==> config.mk <==
export PLATFORM = asap7
export DESIGN_NAME = apb_ucpd_rx_symdec
export DESIGN_NICKNAME = d
export VERILOG_FILES = /design/src/rtl/apb_ucpd_rx_symdec.sv
export SDC_FILE = /design/constraint.sdc
export NUM_CORES = 1
export LEC_CHECK = 0
export BUFFER_PORTS_ARGS = -buffer_cell BUFx2_ASAP7_75t_R
export CAP_MARGIN = 20
export CORE_UTILIZATION = 25
export CORNER = TC
export CTS_CLUSTER_SIZE = 14
export DETAILED_ROUTE_END_ITERATION = 6
export PLACE_DENSITY = 0.4
export SETUP_SLACK_MARGIN = 5.0
export SLEW_MARGIN = 15
export SYNTH_ARGS = -nofsm -noshare
export SYNTH_HDL_FRONTEND = slang
export SYNTH_SLANG_ARGS = --single-unit
export TNS_END_PERCENT = 5
==> constraint.sdc <==
# times in ps, capacitances in fF
create_clock -name ic_clk -period 520 [get_ports ic_clk]
set_clock_uncertainty 5 [all_clocks]
set_input_delay 52 -clock ic_clk [delete_from_list [all_inputs] [get_ports ic_clk]]
set_output_delay 52 -clock ic_clk [all_outputs]
set_load 1 [all_outputs]
==> src/rtl/apb_ucpd_rx_symdec.sv <==
// ---------------------------------------------------------------------------
// apb_ucpd_rx_symdec
// Receive-side 4b5b symbol decoder for the UCPD PHY. Hunts the BMC-recovered
// bit stream for a K-code ordered set (3-of-4 symbol match), then assembles
// 5b data symbols into bytes until EOP, an invalid symbol or overflow.
//
// Ports
//   ic_clk       block clock, rising edge
//   ic_rst       asynchronous active-high reset
//   rx_en        decoder enable; low forces IDLE
//   abort        synchronous frame abort
//   bit_vld      bit_in valid strobe (at most one per two clocks)
//   bit_in       line bit, symbol LSB first
//   ordset_en    accept mask [0]SOP [1]SOP' [2]SOP'' [3]SOP'_Dbg [4]SOP''_Dbg
//                [5]HRST [6]CRST
//   sop_det      pulse: enabled SOP-family ordered set found
//   ordset_type  index of last detected ordered set (held)
//   hrst_det     pulse: Hard Reset detected
//   crst_det     pulse: Cable Reset detected
//   byte_vld     pulse: byte_out valid
//   byte_out     decoded byte {hi nibble, lo nibble} (held)
//   byte_cnt     bytes decoded in current frame (saturates at MAX_BYTES)
//   eop_det      pulse: EOP received in DATA
//   sym_err      pulse: invalid symbol, odd nibble count at EOP, or overflow
//   busy         high while in DATA
// ---------------------------------------------------------------------------
module apb_ucpd_rx_symdec #(
  parameter int unsigned MAX_BYTES = 264,
  parameter int unsigned BCNT_W    = 10
) (
  input  logic              ic_clk,
  input  logic              ic_rst,
  input  logic              rx_en,
  input  logic              abort,
  input  logic              bit_vld,
  input  logic              bit_in,
  input  logic [6:0]        ordset_en,
  output logic              sop_det,
  output logic [2:0]        ordset_type,
  output logic              hrst_det,
  output logic              crst_det,
  output logic              byte_vld,
  output logic [7:0]        byte_out,
  output logic [BCNT_W-1:0] byte_cnt,
  output logic              eop_det,
  output logic              sym_err,
  output logic              busy
);

  localparam int unsigned WIN_W = 20;
  localparam int unsigned SYM_W = 5;

  localparam logic [1:0] ST_IDLE = 2'd0;
  localparam logic [1:0] ST_HUNT = 2'd1;
  localparam logic [1:0] ST_DATA = 2'd2;

  // K-codes, bit[0] is the first bit on the line
  localparam logic [4:0] K_S1  = 5'b11000;
  localparam logic [4:0] K_S2  = 5'b10001;
  localparam logic [4:0] K_S3  = 5'b00110;
  localparam logic [4:0] K_R1  = 5'b00111;
  localparam logic [4:0] K_R2  = 5'b11001;
  localparam logic [4:0] K_EOP = 5'b01101;

  // Ordered-set pattern; first symbol in the low 5 bits
  function automatic logic [WIN_W-1:0] set_pat(input logic [2:0] idx);
    logic [WIN_W-1:0] p;
    case (idx)
      3'd0:    p = {K_S2, K_S1, K_S1, K_S1};
      3'd1:    p = {K_S3, K_S3, K_S1, K_S1};
      3'd2:    p = {K_S3, K_S1, K_S3, K_S1};
      3'd3:    p = {K_S3, K_R2, K_R2, K_S1};
      3'd4:    p = {K_S2, K_S3, K_R2, K_S1};
      3'd5:    p = {K_R2, K_R1, K_R1, K_R1};
      3'd6:    p = {K_S3, K_R1, K_S1, K_R1};
      default: p = '0;
    endcase
    return p;
  endfunction

  // At least three of the four symbols must match exactly
  function automatic logic match34(input logic [WIN_W-1:0] w,
                                   input logic [WIN_W-1:0] p);
    logic [2:0] n;
    n = '0;
    for (int k = 0; k < 4; k++) begin
      if (w[k*SYM_W +: SYM_W] == p[k*SYM_W +: SYM_W]) n = n + 3'd1;
    end
    return (n >= 3'd3);
  endfunction

  // 4b5b data decode: {valid, nibble}
  function automatic logic [4:0] dec_data(input logic [4:0] c);
    logic [4:0] r;
    case (c)
      5'b11110: r = {1'b1, 4'h0};
      5'b01001: r = {1'b1, 4'h1};
      5'b10100: r = {1'b1, 4'h2};
      5'b10101: r = {1'b1, 4'h3};
      5'b01010: r = {1'b1, 4'h4};
      5'b01011: r = {1'b1, 4'h5};
      5'b01110: r = {1'b1, 4'h6};
      5'b01111: r = {1'b1, 4'h7};
      5'b10010: r = {1'b1, 4'h8};
      5'b10011: r = {1'b1, 4'h9};
      5'b10110: r = {1'b1, 4'hA};
      5'b10111: r = {1'b1, 4'hB};
      5'b11010: r = {1'b1, 4'hC};
      5'b11011: r = {1'b1, 4'hD};
      5'b11100: r = {1'b1, 4'hE};
      5'b11101: r = {1'b1, 4'hF};
      default:  r = 5'b0_0000;
    endcase
    return r;
  endfunction

  logic [1:0]        state_q, state_d;
  logic [WIN_W-1:0]  win_q, win_d;
  logic [SYM_W-1:0]  sym_q, sym_d;
  logic [2:0]        bitc_q, bitc_d;
  logic              odd_q, odd_d;
  logic [3:0]        lo_q, lo_d;
  logic              sop_det_q, sop_det_d;
  logic [2:0]        ordset_type_q, ordset_type_d;
  logic              hrst_det_q, hrst_det_d;
  logic              crst_det_q, crst_det_d;
  logic              byte_vld_q, byte_vld_d;
  logic [7:0]        byte_out_q, byte_out_d;
  logic [BCNT_W-1:0] byte_cnt_q, byte_cnt_d;
  logic              eop_det_q, eop_det_d;
  logic              sym_err_q, sym_err_d;
  logic              busy_q, busy_d;

  logic [WIN_W-1:0]  win_shift;
  logic [SYM_W-1:0]  sym_shift;
  logic [6:0]        hit;
  logic [2:0]        sop_idx;
  logic [4:0]        dec;

  // New bits enter at the top so the oldest symbol ends in the low bits
  assign win_shift = {bit_in, win_q[WIN_W-1:1]};
  assign sym_shift = {bit_in, sym_q[SYM_W-1:1]};
  assign dec       = dec_data(sym_shift);

  // Enabled ordered sets matching the window after this shift
  always_comb begin
    hit = '0;
    for (int i = 0; i < 7; i++) begin
      hit[i] = ordset_en[i] & match34(win_shift, set_pat(3'(i)));
    end
  end

  // Lowest-index SOP-family match
  always_comb begin
    sop_idx = 3'd0;
    casez (hit[4:0])
      5'b????1: sop_idx = 3'd0;
      5'b???10: sop_idx = 3'd1;
      5'b??100: sop_idx = 3'd2;
      5'b?1000: sop_idx = 3'd3;
      5'b10000: sop_idx = 3'd4;
      default:  sop_idx = 3'd0;
    endcase
  end

  // Next-state and output logic
  always_comb begin
    state_d       = state_q;
    win_d         = win_q;
    sym_d         = sym_q;
    bitc_d        = bitc_q;
    odd_d         = odd_q;
    lo_d          = lo_q;
    sop_det_d     = 1'b0;
    ordset_type_d = ordset_type_q;
    hrst_det_d    = 1'b0;
    crst_det_d    = 1'b0;
    byte_vld_d    = 1'b0;
    byte_out_d    = byte_out_q;
    byte_cnt_d    = byte_cnt_q;
    eop_det_d     = 1'b0;
    sym_err_d     = 1'b0;

    if (!rx_en || abort) begin
      // disable/abort wins over any coincident bit
      state_d = ST_IDLE;
      win_d   = '0;
      sym_d   = '0;
      bitc_d  = '0;
      odd_d   = 1'b0;
    end else begin
      case (state_q)
        ST_IDLE: begin
          state_d = ST_HUNT;
          win_d   = '0;
        end
        ST_HUNT: begin
          if (bit_vld) begin
            win_d = win_shift;
            if (hit[5]) begin
              hrst_det_d    = 1'b1;
              ordset_type_d = 3'd5;
              win_d         = '0;
            end else if (hit[6]) begin
              crst_det_d    = 1'b1;
              ordset_type_d = 3'd6;
              win_d         = '0;
            end else if (|hit[4:0]) begin
              sop_det_d     = 1'b1;
              ordset_type_d = sop_idx;
              byte_cnt_d    = '0;
              state_d       = ST_DATA;
              win_d         = '0;
              sym_d         = '0;
              bitc_d        = '0;
              odd_d         = 1'b0;
            end
          end
        end
        ST_DATA: begin
          if (bit_vld) begin
            sym_d = sym_shift;
            if (bitc_q == 3'd4) begin
              bitc_d = '0;
              if (dec[4]) begin
                if (!odd_q) begin
                  lo_d  = dec[3:0];
                  odd_d = 1'b1;
                end else begin
                  odd_d = 1'b0;
                  if (byte_cnt_q == BCNT_W'(MAX_BYTES)) begin
                    sym_err_d = 1'b1;
                    state_d   = ST_HUNT;
                  end else begin
                    byte_vld_d = 1'b1;
                    byte_out_d = {dec[3:0], lo_q};
                    byte_cnt_d = byte_cnt_q + BCNT_W'(1);
                  end
                end
              end else if (sym_shift == K_EOP) begin
                // an odd nibble count means a dropped half byte
                eop_det_d = 1'b1;
                sym_err_d = odd_q;
                odd_d     = 1'b0;
                state_d   = ST_HUNT;
              end else begin
                sym_err_d = 1'b1;
                odd_d     = 1'b0;
                state_d   = ST_HUNT;
              end
            end else begin
              bitc_d = bitc_q + 3'd1;
            end
          end
        end
        default: begin
          state_d = ST_IDLE;
        end
      endcase
    end

    busy_d = (state_d == ST_DATA);
  end

  // State and output registers
  always_ff @(posedge ic_clk or posedge ic_rst) begin
    if (ic_rst) begin
      state_q       <= ST_IDLE;
      win_q         <= '0;
      sym_q         <= '0;
      bitc_q        <= '0;
      odd_q         <= 1'b0;
      lo_q          <= '0;
      sop_det_q     <= 1'b0;
      ordset_type_q <= '0;
      hrst_det_q    <= 1'b0;
      crst_det_q    <= 1'b0;
      byte_vld_q    <= 1'b0;
      byte_out_q    <= '0;
      byte_cnt_q    <= '0;
      eop_det_q     <= 1'b0;
      sym_err_q     <= 1'b0;
      busy_q        <= 1'b0;
    end else begin
      state_q       <= state_d;
      win_q         <= win_d;
      sym_q         <= sym_d;
      bitc_q        <= bitc_d;
      odd_q         <= odd_d;
      lo_q          <= lo_d;
      sop_det_q     <= sop_det_d;
      ordset_type_q <= ordset_type_d;
      hrst_det_q    <= hrst_det_d;
      crst_det_q    <= crst_det_d;
      byte_vld_q    <= byte_vld_d;
      byte_out_q    <= byte_out_d;
      byte_cnt_q    <= byte_cnt_d;
      eop_det_q     <= eop_det_d;
      sym_err_q     <= sym_err_d;
      busy_q        <= busy_d;
    end
  end

  assign sop_det     = sop_det_q;
  assign ordset_type = ordset_type_q;
  assign hrst_det    = hrst_det_q;
  assign crst_det    = crst_det_q;
  assign byte_vld    = byte_vld_q;
  assign byte_out    = byte_out_q;
  assign byte_cnt    = byte_cnt_q;
  assign eop_det     = eop_det_q;
  assign sym_err     = sym_err_q;
  assign busy        = busy_q;

endmodule

---- After elaboration in Yosys (flattened, before gate mapping) ----
Memories as Yosys holds them, arrays and structs flattened.
Index checks and enable logic that the tools add are counted.
storage, ports and cells
  flip-flop bits (word level) ............. 63
  bits in read-only memories .............. 160
  input port bits ......................... 13
  output and inout port bits .............. 28
  word-level logic and storage cells ...... 216
  memories kept ........................... 1
memory list
  memory           words  width  rd ports  clocked after memory_dff  write ports  line  text
  (no name shown)  32     5      1         0                         0            95    case (c)
operators by class
  add/subtract/negate cells ............... 16
  magnitude comparators ................... 7
  equality and inequality tests ........... 38
  mux-type cells .......................... 113
  bitwise operators ....................... 10
  reductions and logical operators ........ 15
operators with widths
  kind                     count
  $mux W20                 5
  $mux W10                 9
  $mux W3                  29
  $mux W1                  47
  $add A3 B1 Y3 const B    15
  $eq A5 B5 Y1 const B     8
  $pmux W20 S2             1
  $eq A5 B3 Y1 const B     6
  $mux W5                  6
  $ge A3 B2 Y1 const B     7
  $mux W2                  10
  $pmux W10 S2             1
  $ne A2 B2 Y1 const B     9
  $ne A3 B3 Y1 const B     6
  $reduce_and A7 Y1        2
  $pmux W3 S4              1
  $reduce_and A6 Y1        2
  $reduce_and A11 Y1       1
  $add A10 B1 Y10 const B  1
  $eq A10 B9 Y1 const B    1
  $pmux W5 S2              1
  $reduce_bool A3 Y1       3
  $and A1 B1 Y1            7
  $eq A2 B2 Y1 const B     3
  other kinds (15)         18

---- Logic depth before layout (Yosys ltp) ----
Gate-level depths: netlist of the first run.
  word-level depth ........................ 18
  depth in mapped cells ................... 11
  gate-level depth less buffers ........... 8

---- Worst setup path before layout of the first run ----
No wires, ideal clock.
  kind .................................... register to register
  start ................................... register win_q[14]
  end ..................................... register win_q[1]
  library setup time ...................... 27.4 ps
  arrival time ............................ 350.0 ps
  required time ........................... 487.6 ps
  slack ................................... 137.6 ps
  stages on the path, launching flop included .. 11
  path buffers ............................ 3
  period minus slack after synthesis ...... 382.4 ps
  cells stage by stage .................... DFFASRHQNx1 > NOR2x1 > AND4x1 > BUFx3 > OA21x2 > AO221x1 > OR5x1 > OR3x1 > BUFx6f > BUFx12f > OAI22x1
between the ends
  longest elaborated chain between the ends .. 13
  elaborated cells between the ends (all ways) .. 46
RTL lines
  item                                          line  text
  from (decl)                                   118   logic [WIN_W-1:0] win_q, win_d;
  from (signal assigned)                        286   win_q <= win_d;
  $eq A5 B5 Y1 or $eq A5 B3 Y1 (tied branches)  87    if (w[k*SYM_W +: SYM_W] == p[k*SYM_W +: SYM_W]) n = n + 3'd1;
  $mux W3                                       87
  $add A3 B1 Y3                                 87
  $mux W3                                       87
  $ge A3 B2 Y1                                  89    return (n >= 3'd3);
  $and A1 B1 Y1                                 149   hit[i] = ordset_en[i] & match34(win_shift, set_pat(3'(i)));
  $reduce_or A5 Y1                              208   end else if (|hit[4:0]) begin
  $mux W20                                      208
  $mux W20                                      204   end else if (hit[6]) begin
  $mux W20 *                                    200   if (hit[5]) begin
  $mux W20 *                                    198   if (bit_vld) begin
  $pmux W20 S2 *                                192   case (state_q)
  $mux W20 *                                    184   if (!rx_en || abort) begin
Mark *: on every way between the ends. The rest lies on a longest branch, timed or not. The select of a mux whose other input is x is not followed.
A chain may end at the register's enable or synchronous reset.

---- Final worst setup path of the first run ----
  start ................................... register win_q[9]
  end ..................................... register win_q[7]
between the ends
  longest elaborated chain between the ends .. 15
  elaborated cells between the ends (all ways) .. 56
RTL lines
  item                                          line
  $eq A5 B5 Y1 or $eq A5 B3 Y1 (tied branches)  87
  $mux W3                                       87
  $add A3 B1 Y3                                 87
  $mux W3                                       87
  $add A3 B1 Y3                                 87
  $mux W3                                       87
  $ge A3 B2 Y1                                  89
  $and A1 B1 Y1                                 149
  $reduce_or A5 Y1                              208
  $mux W20                                      208
  $mux W20                                      204
  $mux W20 *                                    200
  $mux W20 *                                    198
  $pmux W20 S2 *                                192
  $mux W20 *                                    184
Marks and branches as above.

==> results of run 1 <==
[metal layers]
layer / GRT usage, % / up-vias / share of wire [%]
M1: - / 1564 / -
M2: 11.8 / 2336 / 43
M3: 9.94 / 173 / 48
M4: 1.77 / 39 / 5.6
M5: 1.66 / 0 / 2.8
M6: 0 / 0 / 0
M7: 0 / - / 0
[critical path: cells and delay by family, from the launching register on]
kind / cells / cell delay [ps]
flops: 1 / 79
compound gates: 2 / 60
buf+inv: 1 / 42
simple gates: 5 / 210
[layout by cell type, fill, tap and decap left out, types with 2 or more instances in the layout]
cell | synthesis | layout
BUFx3 | 3 | 3
AND4x2 | 2 | 2
DFFASRHQNx1 | 60 | 60
OA211x2 | 17 | 17
INVx4 | 1 | 4
OR4x1 | 2 | 2
AND2x2 | 27 | 27
INVx1 | 51 | 50
AND5x1 | 5 | 5
AO32x1 | 2 | 2
AO221x1 | 7 | 7
AND4x1 | 22 | 22
OAI21x1 | 5 | 5
AND3x1 | 26 | 26
TIEHIx1 | 1 | 60
BUFx2 | 14 | 40
AOI21x1 | 6 | 6
OR3x1 | 13 | 13
AOI22x1 | 2 | 2
NOR2x1 | 20 | 20
OA22x2 | 4 | 4
OAI22x1 | 20 | 20
AO22x1 | 5 | 5
NAND2x1 | 11 | 11
MAJx2 | 7 | 7
AO21x1 | 31 | 31
OA21x2 | 19 | 19
BUFx4 | 0 | 9
OR2x2 | 6 | 6
OR5x1 | 2 | 2
[cell families (layout without fill, tap and decap cells)]
logic type / count (synthesis) / after routing
flops: 60 / 60
compound gates: 121 / 121
buf+inv: 73 / 111
xor+xnor: 1 / 1
simple gates: 138 / 138
other cells: 1 / 60
fa+ha+maj: 7 / 7
[where the power goes]
group / switching (mW) / internal, mW / total (mW)
clock network: 0.0598 / 0.0451 / 0.105
logic: 0.0114 / 0.00317 / 0.0146
registers: 0.000370 / 0.0804 / 0.0808
total: 0.0716 / 0.129 / 0.200
[layout make-up]
class / instances / area [um2] / share of cell area (%)
tie cells: 60 / 2.62 / 4.10
clock buffers: 10 / 1.12 / 1.76
flip-flops and latches: 60 / 22.7 / 35.6
well taps: 108 / 3.15 / 4.92
repair buffers: 43 / 3.18 / 4.97
inverters: 52 / 2.33 / 3.65
clock inverters: 6 / 0.758 / 1.19
multi-input cells: 267 / 28.1 / 43.9
[stage by stage]
| stage | power, mW | std cells | hold slack, ps |
|---|---|---|---|
| final | 0.200 | 606 | 15.3 |
| after global routing | 0.209 | 606 | 16.2 |
| after CTS | 0.204 | 606 | 15.3 |
| after detailed placement | 0.0982 | 590 | 54.6 |
| after global placement | 0.0981 | 590 | 54.8 |
| after floorplan | 0.0945 | 460 | 51.1 |
[registers in the layout, indices dropped and copies added, names as in the netlist]
register	count
state_q	2
sym_err	1
hrst_det	1
crst_det	1
bitc_q	3
byte_cnt	10
ordset_type	3
sop_det	1
byte_out	8
sym_q	4
lo_q	4
byte_vld	1
eop_det	1
odd_q	1
win_q	19
[path summary, 6_finish.rpt]
path	slack, ps	from	endpoint	depth (start not counted)
min reg2reg	53	ordset_type[2]	ordset_type[2]	1
max in group asynchronous	387	ic_rst	byte_cnt[7]	3
max reg2reg	86	win_q[9]	win_q[7]	8
min in group ic_clk	19	bit_in	win_q[19]	3
min	15	ic_rst	win_q[5]	2
max	86	win_q[9]	win_q[7]	8
==> metrics.txt, run 1 <==
unrepaired setup endpoints after global routing no; largest area contributor in the netlist DFFASRHQNx1; synthesis-to-finish area growth 16.0%; DRC viols 0; Period Utilization, post-route a little over four fifths; CP cell instances NOR2x1 > AND4x1 > AND2x2 > OA211x2 > OR5x1 > OR3x1 > BUFx3 > OAI22x1; CORE AREA around 220 um2; measured slew at the worst slew-check pin about 220 ps; Max Cap Violations 0; Routed WL around 1.2 mm; LEAKAGE approximately 49 nW; DR vias/cell 6.79; CP peak stage delay 79 ps; Synth area leaders DFFASRHQNx1, OAI22x1, AO21x1, AND2x2, AND3x1; Total Die Area between 200 and 300 um2; Mapped Cells ~400; syn avg cell area 0.138 um2; vias approximately 4,000; TritonCTS clock tree done; Rows 54; cts repair resizes 0; critical-path maximum fanout 19; NumNets Final between 500 and 600; Fmax 2300 MHz; max-slew violations 0; CTS Buf Count 9; share of cells above drive strength 1 around 30%; M3 routed WL 583 um; fin util 29.6%; post-CTS setup buffers 0; pin count of the biggest net entering global routing 35; Fin Setup TNS 0 ps; Die W around 17 um; Worst VDD drop approximately 0.00091 V; post-synth cell types 37; antenna cells 0; Fin. Hold Viols 0; status complete, no violations; YS warnings 1; 1st-iter DRT viols between 70 and 80; clk root buf BUFx4; initial core utilization about a quarter; adder-cell area share of the yosys netlist between 1.5 and 2%; Final GP Congestion around 0.54; Antenna Nets Post-Route 0; CP max stage cell DFFASRHQNx1; Clock Pin Slew Worst Setup and Hold Paths approximately 22 ps; CTS sink cnt 60; routed wl M4 68 um; Top FF cell, synth DFFASRHQNx1; Post-CTS Hold Buffers 0; Synth top area share approximately 41%; routed length per instance 1.99 um; I/O Pins between 40 and 50; Pwr Density 3130 nW/um2; top-count cell post-synth DFFASRHQNx1; Detail Placement HPWL roughly 890 um; Remaining Overflow, GRT 0; Compound-Gate Fraction of Synth Area 25.7%; worst min path class primary input to asynchronous set/reset pin; Vert. Die Dim between 15 and 20 um; later-pin clock latency in the skew report ~64 ps; fill count 1,029; largest family of logic cells by synthesized area compound AO/OA/AOI/OAI gates; endpoint class of the critical path flip-flop; XOR/XNOR Fraction of Synth Area less than 1%; simple-gate area share of the yosys netlist ~23%; Startpoint Class flip-flop; fin area around 64 um2; Mapped Area between 50 and 60 um2; ys async rst share between 90% and 100%; Yosys reg bits 60; endpoints failing setup 0; Longest Clk Path Bufs 2; total global-route track usage 5.16%; Worst Path Class, Setup flip-flop to flip-flop; drt pass-1 iters 4; final setup margin between 80 and 90 ps; number of global-route vias before repair between 3,000 and 4,000; first-pass GRT wire length 1.86 mm; DRT M2 WL 520 um; most frequent cells after synthesis DFFASRHQNx1, INVx1, AO21x1; Tmin final 434 ps; pre-CTS WS a little over 90 ps; Rel. slew slack between 30% and 40%; sequential area share after synthesis 41.2%; CP required 555 ps; CTS H-tree depth 3; area of placed instances between 60 and 70 um2; I/O Buffers 40; Worst Path Arrival 469 ps
(Power assumes the default switching activity.)
==> inputs of run 2 (changes only) <==
- PLACE_DENSITY: 0.4 -> 0.42
- clock period: 520 -> 370 ps (I/O delays scaled with it)
==> run 2 against run 1 <==
Critical path depth up 1. Fmax grew 17%. Sequential power grew 40%. Sequential cell count stayed put. Highest routed layer unchanged. Combinational power increased by 55%. Die area unchanged. Total power grew 48%. Setup slack worse by 86 ps.
==> metrics.txt, run 2 (synthesized netlist as in run 1, its figures left out) <==
status complete, no violations (unchanged); Rows 54 (unchanged); Clock Pin Slew Worst Setup and Hold Paths 23 ps (was 22 ps); total global-route track usage 5.36% (was 5.16%); max-slew violations 0 (unchanged); final hold slack 5.83 ps (was 15.3 ps); drt pass-1 iters 4 (unchanged); measured slew at the worst slew-check pin 147 ps (was 215 ps); max reg flops 19 (unchanged); hold wc startpoint ordset_en[5]; most frequent cells in the layout DFFASRHQNx1, TIEHIx1, INVx1 (unchanged); Routed WL 1.27 mm (was 1.21 mm); LEAKAGE 61.8 nW (was 49.4 nW); Period Utilization, post-route 100% (was 83.4%); Worst Hold End crst_det; CTS Buf Count 9 (unchanged); later-pin clock latency in the skew report 65 ps (was 64 ps); Placed Cells 630 (was 590); Reg-to-Reg End win_q[14] (was win_q[7]); Remaining Overflow, GRT 0 (unchanged); synthesis-to-finish area growth 25.4% (was 16.0%); CORE AREA 216 um2 (unchanged); worst min path class primary input to flip-flop (was primary input to asynchronous set/reset pin); fin cells 658 (was 606); Die W 16.9 um (unchanged); share of cells above drive strength 1 37.1% (was 29.9%); routed length per instance 1.93 um (was 1.99 um); critical-path maximum fanout 7 (was 19); initial core utilization 25.6% (unchanged); Vert. Die Dim 16.9 um (unchanged); cell count of the worst reg-to-reg path 9 (was 8); clk root buf BUFx4 (unchanged); area taken by multi-input logic gates 28.2 um2 (was 28.1 um2); hold depth 3; Fmax 2700 MHz (was 2300 MHz); Reg2Reg Setup Slack 0.09 ps (was 86 ps); Worst Path Arrival 411 ps (was 469 ps); I/O Buffers 40 (unchanged); NumNets Final 558 (was 506); routed wl M4 72 um (was 68 um); I/O Pins 41 (unchanged); Rel. slew slack 54.0% (was 32.7%); unrepaired setup endpoints after global routing yes (was no); Fin. Hold Viols 0 (unchanged); RR Startpoint win_q[5] (was win_q[9]); Worst VDD drop 0.00127 V (was 0.000910 V); CTS sink cnt 60 (unchanged); endpoints failing setup 0 (unchanged); DRC viols 0 (unchanged); number of global-route vias before repair 3,972 (was 3,582); Tmin final 370 ps (was 434 ps); TritonCTS clock tree done (unchanged); Longest Clk Path Bufs 2 (unchanged); antenna cells 0 (unchanged); M3 routed WL 614 um (was 583 um); Pwr Density 4280 nW/um2 (was 3130 nW/um2); Final GP Congestion 0.546 (was 0.538); first-pass GRT wire length 1.97 mm (was 1.86 mm); fill count 1,081 (was 1,029); Startpoint Class flip-flop (unchanged); Worst Path Class, Setup flip-flop to flip-flop (unchanged); Fin Setup TNS 0 ps (unchanged); Detail Placement HPWL 901 um (was 888 um); Reg with most FFs win_q (unchanged); register area 22.7 um2 (unchanged); DR vias/cell 6.60 (was 6.79); Max Cap Violations 0 (unchanged); CTS H-tree depth 3 (unchanged); 1st-iter DRT viols 113 (was 79); pin count of the biggest net entering global routing 32 (was 35); Antenna Nets Post-Route 0 (unchanged); vias 4,341 (was 4,112); CP required 411 ps (was 555 ps); DRT M2 WL 552 um (was 520 um); endpoint class of the critical path flip-flop (unchanged); Total Die Area 284 um2 (unchanged)
[run 2: cell type report]
class | count | share of cell area [%]
tie cells | 60 | 3.80
repair buffers | 94 | 11.9
flip-flops and latches | 60 | 32.9
clock buffers | 11 | 1.92
clock inverters | 5 | 0.738
inverters | 52 | 3.37
multi-input cells | 268 | 40.8
well taps | 108 | 4.56
[run 2: timing repair]
| action | 4_1_cts | 5_1_grt |
|---|---|---|
| resized for setup | 6 | 4 |
| hold buffers | 1 | 0 |
| gates cloned | 0 | 2 |
| setup buffers | 4 | 5 |
| endpoints found under the setup margin | 31 | 38 |
| pin swaps | 13 | 22 |
| hold endpoints to repair | 6 | 0 |
[run 2: worst max-delay path, cell delays in order (launching register included)]
cell and delay [ps]:
DFFASRHQNx1 64, NOR2x1 18, AND4x2 32, BUFx6f 24
OA21x2 23, AO221x1 30, OR5x1 55, OR3x1 47
BUFx4f 34, OAI22x1 15
[run 2: worst max-delay path by stage]
stage | from | to | slack, ps
finish | win_q[5] | win_q[14] | 0.09
global route | win_q[5] | win_q[15] | -12
CTS | win_q[4] | win_q[11] | 2
detailed placement | win_q[4] | byte_cnt[4] | -14
global placement | win_q[4] | byte_cnt[8] | -11
floorplan | win_q[15] | win_q[1] | -12
[run 2: power breakdown]
part,switching (mW),internal (mW),total [mW]
clock network,0.0857,0.0744,0.160
registers,0.000517,0.113,0.113
logic,0.0165,0.00613,0.0227
[run 2: through the flow]
step           worst slack [ps]  util (%)  instance area, um2  total power [mW]
2_1_floorplan             -12.3         -                57.7             0.133
3_3_place_gp              -11.2      30.5                65.9             0.140
3_5_place_dp              -13.6      30.5                65.9             0.140
4_1_cts                    2.40      31.7                68.4             0.300
5_1_grt                   -12.4      32.0                69.1             0.309
6_report                 0.0891      32.0                69.1             0.296
[run 2: per-layer routing]
| metal | part of all wire (%) | track usage (%) |
|---|---|---|
| M7 | 0 | 0 |
| M6 | 0 | 0 |
| M5 | 2.4 | 1.56 |
| M4 | 5.7 | 1.72 |
| M3 | 48 | 10.3 |
| M2 | 43 | 12.6 |
==> inputs of run 3 (changes only) <==
- PLACE_DENSITY: 0.42 -> 0.4
- clock period: 370 -> 430 ps (I/O delays scaled with it)
==> run 3 against run 2 <==
Clock-buffer cell count stayed put. Register-to-register slack improved by 23 ps. Routed wire length shrank 3.9%. Critical path depth down 1. Setup slack gained 23 ps. Sequential share of layout area grew 1.9 points. Non-clock buffer count fell by 36. Sequential power is 14% lower. Total power fell by 14%. Core utilization is 1.8 points lower. Critical endpoint is now win_q[7].
==> metrics.txt, run 3 (synthesized netlist as in run 1, its figures left out) <==
M3 routed WL 599 um (was 614 um); vias 4,150 (was 4,341); LEAKAGE 52.7 nW (was 61.8 nW); Reg2Reg Setup Slack 23 ps (was 0.09 ps); post-CTS setup buffers 0 (was 4); fill count 1,036 (was 1,081); Fin. Hold Viols 0 (unchanged); CTS Buf Count 9 (unchanged); I/O Pins 41 (unchanged); Logic pwr share 7.4% (was 7.7%); Total Die Area 284 um2 (unchanged); status complete, no violations (unchanged); Max Cap Violations 0 (unchanged); TritonCTS clock tree done (unchanged); Worst VDD drop 0.000927 V (was 0.00127 V); Placed Cells 604 (was 630); endpoints failing setup 0 (unchanged); Sw Share 34.7% (about the same); drt pass-1 iters 2 (was 4); Routed WL 1.22 mm (was 1.27 mm); DRT M2 WL 514 um (was 552 um); later-pin clock latency in the skew report 64 ps (was 65 ps); CP required 466 ps (was 411 ps); synthesis-to-finish area growth 18.4% (was 25.4%); Startpoint Class flip-flop (unchanged); antenna cells 0 (unchanged); Sw Pwr 87.9 uW (was 103 uW); critical-path maximum fanout 24 (was 7); initial core utilization 25.6% (unchanged); Remaining Overflow, GRT 0 (unchanged); CORE AREA 216 um2 (unchanged); DR vias/cell 6.68 (was 6.60); Clock Pin Slew Worst Setup and Hold Paths 25 ps (was 23 ps); Antenna Nets Post-Route 0 (unchanged); Period Utilization, post-route 94.7% (was 100%); P_int 166 uW (was 194 uW); number of global-route vias before repair 3,812 (was 3,972); Pwr Density 3890 nW/um2 (was 4280 nW/um2); Final GP Congestion 0.540 (was 0.546); clk root buf BUFx4 (unchanged); worst min path class primary input to flip-flop (unchanged); Worst Path Arrival 443 ps (was 411 ps); Rows 54 (unchanged); total global-route track usage 5.33% (was 5.36%); routed length per instance 1.96 um (was 1.93 um); CTS sink cnt 60 (unchanged); measured slew at the worst slew-check pin 223 ps (was 147 ps); most frequent cells in the layout DFFASRHQNx1, TIEHIx1, INVx1 (unchanged); max reg flops 19 (unchanged); first-pass GRT wire length 1.94 mm (was 1.97 mm); Rel. slew slack 30.3% (was 54.0%); Worst Path Class, Setup flip-flop to flip-flop (unchanged); CTS H-tree depth 3 (unchanged); Tmin final 407 ps (was 370 ps); fin cells 621 (was 658); Reg with most FFs win_q (unchanged); endpoint class of the critical path flip-flop (unchanged); share of cells above drive strength 1 32.0% (was 37.1%); 1st-iter DRT viols 83 (was 113); I/O Buffers 40 (unchanged); part of the power in registers 38.4% (was 38.3%); routed wl M4 72 um (unchanged); Detail Placement HPWL 877 um (was 901 um); Vert. Die Dim 16.9 um (unchanged); Fin Setup TNS 0 ps (unchanged); Longest Clk Path Bufs 2 (unchanged); NumNets Final 521 (was 558); Fmax 2460 MHz (was 2700 MHz); Die W 16.9 um (unchanged); unrepaired setup endpoints after global routing no (was yes); cts repair resizes 0 (was 6); clock network power share 54.3% (was 54.0%); pin count of the biggest net entering global routing 61 (was 32); max-slew violations 0 (unchanged); DRC viols 0 (unchanged)
## run 3: cell count changes in the layout (fill, tap and decap cells not counted), sizes merged
cell  previous run  this run
AND4            25        24
BUF            105        69
## run 3: what timing repair did
action                                  in CTS  in global routing
endpoints found under the setup margin       0                  0
hold buffers                                 1                  0
hold endpoints to repair                     1                  0
## run 3: worst paths after layout
path | startpoint | to | cells after the start
setup / recovery | win_q[4] | win_q[7] | 8
hold / removal | bit_in | win_q[19] | 4
setup reg to reg | win_q[4] | win_q[7] | 8
hold reg to reg | ordset_type[2] | ordset_type[2] | 1
max in group asynchronous | ic_rst | byte_cnt[9] | 3
min in group asynchronous | ic_rst | win_q[8] | 3
## run 3: area by class of cell
cell class              instances  area [um2]  share of cell area [%]
multi-input cells             267        28.1                    43.0
flip-flops and latches         60        22.7                    34.8
clock inverters                 5       0.510                   0.782
tie cells                      60        2.62                    4.02
repair buffers                 58        4.53                    6.95
well taps                     108        3.15                    4.82
inverters                      52        2.33                    3.57
clock buffers                  11        1.33                    2.03
## run 3: layer usage
layer	vias up	global-route usage [%]	share of wire (%)
M1	1594	-	-
M2	2364	12.1	42
M3	159	10.6	49
M4	33	1.50	5.9
M5	0	1.81	2.9
M6	0	0	0
M7	-	0	0
## run 3: per-stage QoR
stage                     instance area (um2)  util, %  power, mW  setup slack (ps)  hold WS [ps]
after floorplan                          57.7        -      0.114              47.6          51.1
after global placement                   63.4     29.4      0.119              31.3          54.6
after detailed placement                 63.4     29.4      0.119              25.6          54.4
after CTS                                65.3     30.3      0.258              23.8          8.71
after global routing                     65.3     30.3      0.265              9.19          7.87
final                                    65.3     30.3      0.254              22.9          12.2
## run 3: critical path, cell delays in order, from the launching register on
cell	delay, ps
DFFASRHQNx1	77
NOR2x1	20
AND4x2	48
OA211x2	47
AO221x1	32
OR5x1	56
OR3x1	38
BUFx6f	32
OAI22x1	21
## run 3: power by group through the flow
stage | sequential, mW | clock [mW] | combinational [mW]
floorplan | 0.101 | 0 | 0.0136
global placement | 0.101 | 0 | 0.0186
detailed placement | 0.101 | 0 | 0.0187
CTS | 0.0973 | 0.142 | 0.0189
global route | 0.0972 | 0.148 | 0.0202
finish | 0.0973 | 0.138 | 0.0187
